<file path="src/rtl/vtg_pkg.sv">
// Shared definitions for the vtg serial front end: FSM state encodings and a
// constant-foldable ceil(log2) used to size bit counters.
package vtg_pkg;

    localparam logic [1:0] ST_IDLE   = 2'd0;
    localparam logic [1:0] ST_SHIFT  = 2'd1;
    localparam logic [1:0] ST_PARITY = 2'd2;

    // Smallest number of bits able to index 'value' distinct codes.
    function automatic int clog2(input int value);
        int result;
        result = 0;
        for (int i = 0; i < 32; i++) begin
            if ((64'sd1 <<< i) < 64'(value)) begin
                result = i + 1;
            end else begin
                result = result;
            end
        end
        return result;
    endfunction

endpackage

</file>
<file path="src/rtl/vtg_register.sv">
// Holding register with write enable and synchronous reset to a fixed value.
module vtg_register #(
    parameter int              SIZE    = 4,
    parameter logic [SIZE-1:0] RST_VAL = {SIZE{1'b0}}
) (
    input  logic            clk,
    input  logic            rst,
    input  logic            we,
    input  logic [SIZE-1:0] datain,
    output logic [SIZE-1:0] dataout
);

    logic [SIZE-1:0] data_d;
    logic [SIZE-1:0] data_q;

    // Load new data only when write enable is asserted.
    always_comb begin
        if (we) begin
            data_d = datain;
        end else begin
            data_d = data_q;
        end
    end

    // Storage flop with synchronous reset.
    always_ff @(posedge clk) begin
        if (rst) begin
            data_q <= RST_VAL;
        end else begin
            data_q <= data_d;
        end
    end

    assign dataout = data_q;

endmodule

</file>
<file path="src/rtl/vtg_deserializer.sv">
// Serial-to-parallel front stage: frames a SIZE-bit word from a qualified
// 1-bit stream, optionally checks even parity, and writes only good words
// into the holding register.
module vtg_deserializer
    import vtg_pkg::*;
#(
    parameter int SIZE      = 4,
    parameter int MSB_FIRST = 1,
    parameter int PARITY_EN = 0
) (
    input  logic            clk,
    input  logic            rst,
    input  logic            sin_valid,
    input  logic            sin_start,
    input  logic            sin_bit,
    output logic [SIZE-1:0] word_out,
    output logic            word_we,
    output logic            busy,
    output logic            par_err,
    output logic            frame_err
);

    localparam int            CW         = clog2(SIZE + 1);
    localparam bit            START_DONE = (SIZE == 1) && (PARITY_EN == 0);
    localparam logic [1:0]    START_ST   = (SIZE == 1) ? ((PARITY_EN != 0) ? ST_PARITY : ST_IDLE)
                                                       : ST_SHIFT;
    localparam logic [CW-1:0] START_CNT  = START_DONE ? {CW{1'b0}} : CW'(1);
    localparam logic [CW-1:0] CNT_LAST   = CW'(SIZE - 1);

    logic [1:0]      state_d,     state_q;
    logic [CW-1:0]   cnt_d,       cnt_q;
    logic [SIZE-1:0] shift_d,     shift_q;
    logic            word_we_d,   word_we_q;
    logic            par_err_d,   par_err_q;
    logic            frame_err_d, frame_err_q;
    logic [SIZE-1:0] shift_nxt;
    logic            start_s;
    logic            complete_s;

    assign start_s = sin_valid & sin_start;

    // Shift register input: the first bit of a frame ends up at the MSB or LSB.
    if (SIZE == 1) begin : g_one
        assign shift_nxt = sin_bit;
    end else if (MSB_FIRST != 0) begin : g_msb
        assign shift_nxt = {shift_q[SIZE-2:0], sin_bit};
    end else begin : g_lsb
        assign shift_nxt = {sin_bit, shift_q[SIZE-1:1]};
    end

    // State, counter, shift register and pulse flops.
    always_ff @(posedge clk) begin
        if (rst) begin
            state_q     <= ST_IDLE;
            cnt_q       <= {CW{1'b0}};
            shift_q     <= {SIZE{1'b0}};
            word_we_q   <= 1'b0;
            par_err_q   <= 1'b0;
            frame_err_q <= 1'b0;
        end else begin
            state_q     <= state_d;
            cnt_q       <= cnt_d;
            shift_q     <= shift_d;
            word_we_q   <= word_we_d;
            par_err_q   <= par_err_d;
            frame_err_q <= frame_err_d;
        end
    end

    // Next state: a start bit always (re)opens a frame; otherwise advance per state.
    always_comb begin
        state_d = state_q;
        cnt_d   = cnt_q;
        shift_d = shift_q;
        case (state_q)
            ST_IDLE, ST_SHIFT, ST_PARITY: begin
                if (start_s) begin
                    state_d = START_ST;
                    cnt_d   = START_CNT;
                    shift_d = shift_nxt;
                end else if (sin_valid && (state_q == ST_SHIFT)) begin
                    shift_d = shift_nxt;
                    if (cnt_q == CNT_LAST) begin
                        state_d = (PARITY_EN != 0) ? ST_PARITY : ST_IDLE;
                        cnt_d   = (PARITY_EN != 0) ? (cnt_q + CW'(1)) : {CW{1'b0}};
                    end else begin
                        cnt_d   = cnt_q + CW'(1);
                    end
                end else if (sin_valid && (state_q == ST_PARITY)) begin
                    state_d = ST_IDLE;
                    cnt_d   = {CW{1'b0}};
                end else begin
                    state_d = state_q;
                end
            end
            default: begin
                state_d = ST_IDLE;
                cnt_d   = {CW{1'b0}};
            end
        endcase
    end

    // Outputs: completion strobe into the holding register and error pulses.
    always_comb begin
        complete_s  = 1'b0;
        par_err_d   = 1'b0;
        frame_err_d = 1'b0;
        case (state_q)
            ST_IDLE: begin
                if (start_s && START_DONE) begin
                    complete_s = 1'b1;
                end else begin
                    complete_s = 1'b0;
                end
            end
            ST_SHIFT: begin
                if (start_s) begin
                    frame_err_d = 1'b1;
                end else if (sin_valid && (cnt_q == CNT_LAST) && (PARITY_EN == 0)) begin
                    complete_s = 1'b1;
                end else begin
                    complete_s = 1'b0;
                end
            end
            ST_PARITY: begin
                if (start_s) begin
                    frame_err_d = 1'b1;
                end else if (sin_valid) begin
                    if (((^shift_q) ^ sin_bit) == 1'b0) begin
                        complete_s = 1'b1;
                    end else begin
                        par_err_d  = 1'b1;
                    end
                end else begin
                    complete_s = 1'b0;
                end
            end
            default: begin
                complete_s = 1'b0;
            end
        endcase
        word_we_d = complete_s;
    end

    // The register loads on the completing edge, so word_out and word_we align.
    vtg_register #(
        .SIZE    (SIZE),
        .RST_VAL ({SIZE{1'b0}})
    ) u_hold (
        .clk     (clk),
        .rst     (rst),
        .we      (complete_s),
        .datain  (shift_d),
        .dataout (word_out)
    );

    assign word_we   = word_we_q;
    assign par_err   = par_err_q;
    assign frame_err = frame_err_q;
    assign busy      = (state_q != ST_IDLE);

endmodule

</file>
<file path="config.mk">
export PLATFORM = ihp-sg13g2
export DESIGN_NAME = vtg_deserializer
export DESIGN_NICKNAME = d
export VERILOG_FILES = /design/src/rtl/vtg_pkg.sv /design/src/rtl/vtg_register.sv /design/src/rtl/vtg_deserializer.sv
export SDC_FILE = /design/constraint.sdc
export NUM_CORES = 1
export LEC_CHECK = 0
export BUFFER_PORTS_ARGS = -buffer_cell sg13g2_buf_1
export CAP_MARGIN = 20
export CORE_MARGIN = 20
export CORE_UTILIZATION = 27
export DETAILED_ROUTE_END_ITERATION = 8
export PLACE_DENSITY = 0.57
export SYNTH_ARGS = -nofsm -noshare
export SYNTH_HDL_FRONTEND = slang
export SYNTH_SLANG_ARGS = --single-unit
</file>
<file path="constraint.sdc">
create_clock -name clk -period 2.1 [get_ports clk]
set_input_delay 0.21 -clock clk [delete_from_list [all_inputs] [get_ports clk]]
set_output_delay 0.21 -clock clk [all_outputs]
set_load 0.01 [all_outputs]
</file>
<file path="ihp-sg13g2_excerpts/config.mk">
# From ihp-sg13g2/config.mk (excerpt)
# The design's config.mk overrides what is set with ?=.
export DONT_USE_CELLS += \
sg13g2_lgcp_1 \
sg13g2_sighold \
sg13g2_slgcp_1 \
sg13g2_dfrbp_2
export CORE_MARGIN ?= 17.5
export PLACE_DENSITY ?= 0.65
export MIN_ROUTING_LAYER    ?= Metal2
export MAX_ROUTING_LAYER    ?= Metal5
</file>
<file path="ihp-sg13g2_excerpts/tech.lef">
# From ihp-sg13g2/lef/sg13g2_tech.lef (excerpt)
LAYER Metal1
  TYPE ROUTING ;
  DIRECTION HORIZONTAL ;
  PITCH 0.42 ;
  WIDTH 0.16 ;
END Metal1
LAYER Metal2
  TYPE ROUTING ;
  DIRECTION VERTICAL ;
  PITCH 0.48 ;
  WIDTH 0.20 ;
END Metal2
LAYER Metal3
  TYPE ROUTING ;
  DIRECTION HORIZONTAL ;
  PITCH 0.42 ;
  WIDTH 0.20 ;
END Metal3
LAYER Metal4
  TYPE ROUTING ;
  DIRECTION VERTICAL ;
  PITCH 0.48 ;
  WIDTH 0.20 ;
END Metal4
LAYER Metal5
  TYPE ROUTING ;
  DIRECTION HORIZONTAL ;
  PITCH 0.42 ;
  WIDTH 0.20 ;
END Metal5
# From ihp-sg13g2/lef/sg13g2_stdcell.lef (excerpt)
SITE CoreSite
  CLASS CORE ;
  SIZE 0.48 BY 3.78 ;
END CoreSite
</file>
<file path="ihp-sg13g2_excerpts/setRC.tcl">
# From ihp-sg13g2/setRC.tcl (excerpt)
# kohm/um and pF/um, for estimates until the routed wires are extracted.
set_layer_rc -layer Metal2 -resistance 2.53519E-03 -capacitance 1.69121E-04
set_layer_rc -layer Metal3 -resistance 1.54329E-03 -capacitance 1.82832E-04
set_layer_rc -layer Metal4 -resistance 6.31424E-04 -capacitance 1.66454E-04
set_layer_rc -layer Metal5 -resistance 6.84051E-04 -capacitance 8.57431E-05
set_wire_rc -signal -resistance 2.07259E-03 -capacitance 1.73072E-04
set_wire_rc -clock -resistance 2.48603E-03 -capacitance 1.44812E-04
</file>
<file path="ihp-sg13g2_excerpts/cells.lib">
/* An excerpt, not the whole library; the values are those that the flow read. Cells: for some kinds
   of gate, the type with the most total area after synthesis. It also covers part of the worst
   setup path after layout. Delay tables are given for some arcs of that path, cut to the rows and
   columns near its slews and loads. Everything else is left out. */
/* ihp-sg13g2/lib/sg13g2_stdcell_typ_1p20V_25C.lib */
library (sg13g2_stdcell_typ_1p20V_25C) {
  delay_model : table_lookup;
  capacitive_load_unit (1,pf);
  leakage_power_unit : "1pW";
  time_unit : "1ns";
  voltage_unit : "1V";
  nom_temperature : 25;
  nom_voltage : 1.2;
  operating_conditions (sg13g2_stdcell_typ_1p20V_25C) {
    process : 1;
    temperature : 25;
    voltage : 1.2;
  }
  lu_table_template (TIMING_DELAY_7x7ds1) {
    variable_1 : input_net_transition;
    variable_2 : total_output_net_capacitance;
  }
  cell (sg13g2_a21oi_1) {
    area : 9.072;
    cell_leakage_power : 114.477;
    pin (Y) {
      direction : "output";
      function : "!((A1*A2)+B1)";
    }
    pin (A1) {
      direction : "input";
      capacitance : 0.00301392;
    }
    pin (A2) {
      direction : "input";
      capacitance : 0.00304949;
    }
    pin (B1) {
      direction : "input";
      capacitance : 0.00287829;
    }
  }
  cell (sg13g2_and2_1) {
    area : 9.072;
    cell_leakage_power : 137.61;
    pin (X) {
      direction : "output";
      function : "(A*B)";
      timing () {
        related_pin : "B";
        timing_sense : positive_unate;
        timing_type : combinational;
        cell_fall (TIMING_DELAY_7x7ds1) {
          index_1 ("0.0186, 0.0966, 0.174");
          index_2 ("0.001, 0.0234");
          values ( \
            "0.0614448, 0.117965", \
            "0.0973659, 0.155017", \
            "0.120862, 0.179861" \
          );
        }
      }
    }
    pin (A) {
      direction : "input";
      capacitance : 0.00254256;
    }
    pin (B) {
      direction : "input";
      capacitance : 0.00253612;
    }
  }
  cell (sg13g2_buf_1) {
    area : 7.2576;
    pin (X) {
      direction : "output";
      function : "A";
      timing () {
        related_pin : "A";
        timing_sense : positive_unate;
        timing_type : combinational;
        cell_rise (TIMING_DELAY_7x7ds1) {
          index_1 ("0.0966, 0.174, 0.3294");
          index_2 ("0.0234, 0.039");
          values ( \
            "0.149228, 0.192875", \
            "0.170779, 0.214343", \
            "0.202704, 0.246186" \
          );
        }
      }
    }
    pin (A) {
      direction : "input";
      capacitance : 0.00226339;
    }
  }
  cell (sg13g2_dfrbpq_1) {
    area : 48.9888;
    cell_leakage_power : 510.516;
    pin (Q) {
      direction : "output";
      function : "IQ";
      timing () {
        related_pin : "CLK";
        timing_sense : non_unate;
        timing_type : rising_edge;
        cell_rise (TIMING_DELAY_7x7ds1) {
          index_1 ("0.0186, 0.0966, 0.174");
          index_2 ("0.0234, 0.039");
          values ( \
            "0.221556, 0.264872", \
            "0.259702, 0.303134", \
            "0.28525, 0.328671" \
          );
        }
      }
    }
    pin (CLK) {
      direction : "input";
      capacitance : 0.00276968;
    }
    pin (D) {
      direction : "input";
      capacitance : 0.00141962;
    }
    pin (RESET_B) {
      direction : "input";
      capacitance : 0.00508666;
    }
    ff (IQ,IQN) {
      clear : "RESET_B'";
      clocked_on : "CLK";
      next_state : "D";
    }
  }
  cell (sg13g2_mux2_1) {
    area : 18.144;
    cell_leakage_power : 246.339;
    pin (X) {
      direction : "output";
      function : "(!S*A0)+(S*A1)";
    }
    pin (A0) {
      direction : "input";
      capacitance : 0.00278055;
    }
    pin (A1) {
      direction : "input";
      capacitance : 0.00288461;
    }
    pin (S) {
      direction : "input";
      capacitance : 0.00505031;
    }
  }
  cell (sg13g2_nor4_2) {
    area : 21.7728;
    pin (Y) {
      direction : "output";
      function : "!(A+B+C+D)";
      timing () {
        related_pin : "D";
        timing_sense : negative_unate;
        timing_type : combinational;
        cell_rise (TIMING_DELAY_7x7ds1) {
          index_1 ("0.0966, 0.174");
          index_2 ("0.001, 0.0468, 0.078");
          values ( \
            "0.0865372, 0.365531, 0.550956", \
            "0.10441, 0.392836, 0.578081" \
          );
        }
      }
    }
    pin (A) {
      direction : "input";
      capacitance : 0.00575888;
    }
    pin (B) {
      direction : "input";
      capacitance : 0.00571716;
    }
    pin (C) {
      direction : "input";
      capacitance : 0.00567206;
    }
    pin (D) {
      direction : "input";
      capacitance : 0.00553397;
    }
  }
  cell (sg13g2_o21ai_1) {
    area : 9.072;
    cell_leakage_power : 126.64;
    pin (Y) {
      direction : "output";
      function : "!((A1+A2)*B1)";
    }
    pin (A1) {
      direction : "input";
      capacitance : 0.00337155;
    }
    pin (A2) {
      direction : "input";
      capacitance : 0.0033406;
    }
    pin (B1) {
      direction : "input";
      capacitance : 0.00320963;
    }
  }
}
</file>
== Cells and area after synthesis, for the excerpt's cell types ==
Instances and area
  dfrbpq_1: number 14, area of all instances 685.8 um2
  mux2_1: number 5, area of all instances 90.7 um2
  and2_1: number 6, area of all instances 54.4 um2
  o21ai_1: number 6, area of all instances 54.4 um2
  a21oi_1: number 3, area of all instances 27.2 um2
  nor4_2: number 1, area of all instances 21.8 um2
  buf_1: number 2, area of all instances 14.5 um2
  types not in the excerpt (10): number 17, area of all instances 145.2 um2
  total: number 54, area of all instances 1094.1 um2

== Worst setup path after layout, arc by arc ==
Extracted parasitics: loads include the wires, and delays are computed at the effective capacitance, not at the whole load.
Launch
  path kind: register to register
  launch clock arrival: 0.1726 ns
Arcs
  dfrbpq_1: arc CLK -> Q, transitions rise -> rise, wire delay to the input 0.0000 ns, slew at the input 0.0750 ns, load capacitance 0.0239 pF, cell delay 0.2503 ns
  nand3_1: arc B -> Y, transitions rise -> fall, wire delay to the input 0.0004 ns, slew at the input 0.1030 ns, load capacitance 0.0137 pF, cell delay 0.1627 ns
  nor4_2: arc D -> Y, transitions fall -> rise, wire delay to the input 0.0001 ns, slew at the input 0.1369 ns, load capacitance 0.0252 pF, cell delay 0.2458 ns
  buf_1: arc A -> X, transitions rise -> rise, wire delay to the input 0.0005 ns, slew at the input 0.2669 ns, load capacitance 0.0238 pF, cell delay 0.1909 ns
  mux2_1: arc S -> X, transitions rise -> fall, wire delay to the input 0.0002 ns, slew at the input 0.1047 ns, load capacitance 0.0034 pF, cell delay 0.1812 ns
  and2_1: arc B -> X, transitions fall -> fall, wire delay to the input 0.0000 ns, slew at the input 0.0362 ns, load capacitance 0.0028 pF, cell delay 0.0742 ns
End of the path
  data arrival time: 1.2790 ns
  required time: 2.1734 ns
  setup slack: 0.8944 ns

==> summary.txt <==
Status
  – Status: finished, final reports clean

Floorplan
  – Die Footprint: 0.01074 mm²
  – # IOs: 13
  – Initial core utilization: 28.55%
  – Core ar.: 0.003832 mm²
  – Row count: 16
  – Die H: 103.7 µm
  – Die width: 103.7 µm
  – Tap cell count: 0

Yosys
  – Post-Syn Instances: 54
  – Number of synthesized register bits: 14
  – Netlist Area Pre-Place: 0.001094 mm²
  – Synth cell types: 17
  – Top post-synthesis cells by area: dfrbpq_1, mux2_1, and2_1, o21ai_1, a21oi_1
  – Synthesized area per cell: 20.26 µm²
  – Yosys top cell by area: dfrbpq_1
  – Share of the synthesized area in the top cell type: 62.69%
  – Sequential share of the synthesized area: 62.69%
  – Ys Warns: 1

STA
  – RSZ-0062 raised after global routing: no
  – TNS Setup: 0 ns
  – Clock Skews: 0.0005342 ns
  – Max-fanout violation count: 0
  – Final Cycle Share: 57.41%
  – Slew @ Worst Pin: 0.3286 ns
  – Final setup fails: 0
  – Max Freq: 0.8295 GHz
  – Worst rel slew slack: 86.89%
  – Slew Viols, Final: 0
  – Final hold violation count: 0
  – Min Tclk post-route: 1.206 ns

Critical path
  – FF-to-FF setup slack: 0.89 ns
  – Reg2Reg Depth: 5
  – Crit path launch: state_q[0]$_SDFFE_PP0P_
  – Required @ worst endpoint: 2.17 ns
  – Worst R2R End: u_hold.dataout[3]$_SDFFE_PP0P_
  – WP data arrival: 1.28 ns
  – Crit Reg-Reg Startpoint: state_q[0]$_SDFFE_PP0P_
  – CP Class: flip-flop to flip-flop
  – Crit. End Element: flip-flop
  – CP max FO: 6
  – Startpoint Class: flip-flop
  – CP endpoint: u_hold.dataout[3]$_SDFFE_PP0P_

Power
  – P_leak: 161.9 nW
  – Pwr/cell area: 358.3 mW/mm²
  – Maximum VDD drop: 1.273 mV

Routing
  – Starting DRT DRC Count: 15
  – DR DRC count: 0
  – Final ANT Viol Nets: 0
  – Drt total wl: 1580 µm
  – Via density: 5.037
  – DR WL/cell: 19.51 µm
  – First-pass iteration count of the detailed router: 2
  – DR vias: 408

Clocking
  – Inserted Clock Buffers: 3
  – Post-CTS Setup Inserts: 0
  – Clk buf depth: 2
  – TritonCTS clock tree: built
  – Clock-pin slew on the worst setup and hold paths: 0.08 ns
  – CTS Sinks: 14
  – H-tree levels: 1
  – Post-CTS Hold Fix Bufs: 0
  – CTS root buf: buf_2
  – CTS resizes: 0
  – Worst-Skew Late Latency: 0.17 ns

Min path
  – Hold Crit Class: input port to flip-flop

Global route
  – Gr usage total: 2.226%
  – Initial antenna violation count: 0
  – Vias in the first global route: 423
  – Global-route wire length before repair: 2462 µm
  – Largest net degree at the start of global routing: 8
  – GRT overflow: 0

Layout
  – NumNets Final: 88
  – Ant. Diodes: 0
  – Area delta synth->final: 18.41%
  – Fraction of layout cells with a size suffix above 1: 4.938%
  – Most frequent cells in the layout: dfrbpq_1, tiehi, buf_1
  – Final Instance Area: 0.001295 mm²

Place
  – GPL Wtd Cong: 0.4861
  – Placed cell area: 0.001268 mm²
  – Port Buf Inserts: 11
  – Hpwl dp: 1245 µm

Run
  – Max cap viols: 0
-- sequential cells by signal, summed over array words and instances, names as in the netlist --
register        flops
frame_err           1
shift_q             4
word_we             1
state_q             1
u_hold.dataout      4
cnt_q               3
-- cells in the mapped netlist --
cell      instances
buf_1             2
a21oi_1           3
and4_1            1
dfrbpq_1         14
inv_1             3
and3_1            2
nand3_1           1
tiehi             1
o21ai_1           6
nor2_1            3
mux2_1            5
and2_1            6
nor4_2            1
tielo             1
nand2_1           1
nor3_1            1
nor2b_1           3
-- per-stage QoR --
step / worst slack [ns] / util, % / std cells / total power (W) / hold slack, ns
after CTS: 0.8847 / 33.81 / 81 / 0.0004671 / 0.1507
after detailed placement: 0.8090 / 33.10 / 78 / 0.0003911 / 0.2861
after floorplan: 1.066 / - / 67 / 0.0003851 / 0.2687
final: 0.8944 / 33.81 / 81 / 0.0004641 / 0.1618
after global routing: 0.7941 / 33.81 / 81 / 0.0004777 / 0.1459
after global placement: 0.8206 / 33.10 / 78 / 0.0003912 / 0.2806
-- worst max-delay path, stage by stage, from the launching register on --
cell and delay [ns]:
dfrbpq_1 0.25, nand3_1 0.16, nor4_2 0.25, buf_1 0.19, mux2_1 0.18, and2_1 0.07
-- cell type report --
type                       count  area (µm²)
inverter                       3       16.33
timing repair buffer          13       94.35
multi-input combinational     33       362.9
tie                           15       108.9
sequential                    14       685.8
fill                         251        2537
clock buffer                   3       27.22
-- worst min path at each step --
stage	startpoint	cells past startpoint	to	slack, ns
after floorplan	rst	1	state_q[0]$_SDFFE_PP0P_	0.27
after global placement	cnt_q[2]$_SDFFE_PP0P_	1	cnt_q[2]$_SDFFE_PP0P_	0.28
after detailed placement	cnt_q[2]$_SDFFE_PP0P_	1	cnt_q[2]$_SDFFE_PP0P_	0.29
after CTS	rst	2	state_q[0]$_SDFFE_PP0P_	0.15
after global routing	rst	2	state_q[0]$_SDFFE_PP0P_	0.15
final	rst	2	state_q[0]$_SDFFE_PP0P_	0.16
-- cell families after synthesis --
group                  share of synthesized area (%)
AOI/OAI and AO/OA                              7.463
buffers and inverters                          2.819
DFF                                            62.69
muxes                                          8.292
other                                          1.327
and+or+nand+nor                                17.41
-- metal layers --
metal | up-vias | global-route usage [%] | routed length, µm
Metal5 | - | 0 | 0
Metal4 | 0 | 0 | 5
Metal3 | 2 | 4.257 | 820
Metal2 | 174 | 4.672 | 754
Metal1 | 232 | - | -
-- where the power goes --
| group | switching [W] | internal (W) |
|---|---|---|
| Clock | 0.0000518 | 0.0000288 |
| Combinational | 0.0000118 | 0.00000709 |
| Sequential | 0.00000230 | 0.000362 |
No activity file was read; power rests on OpenSTA's default activity.
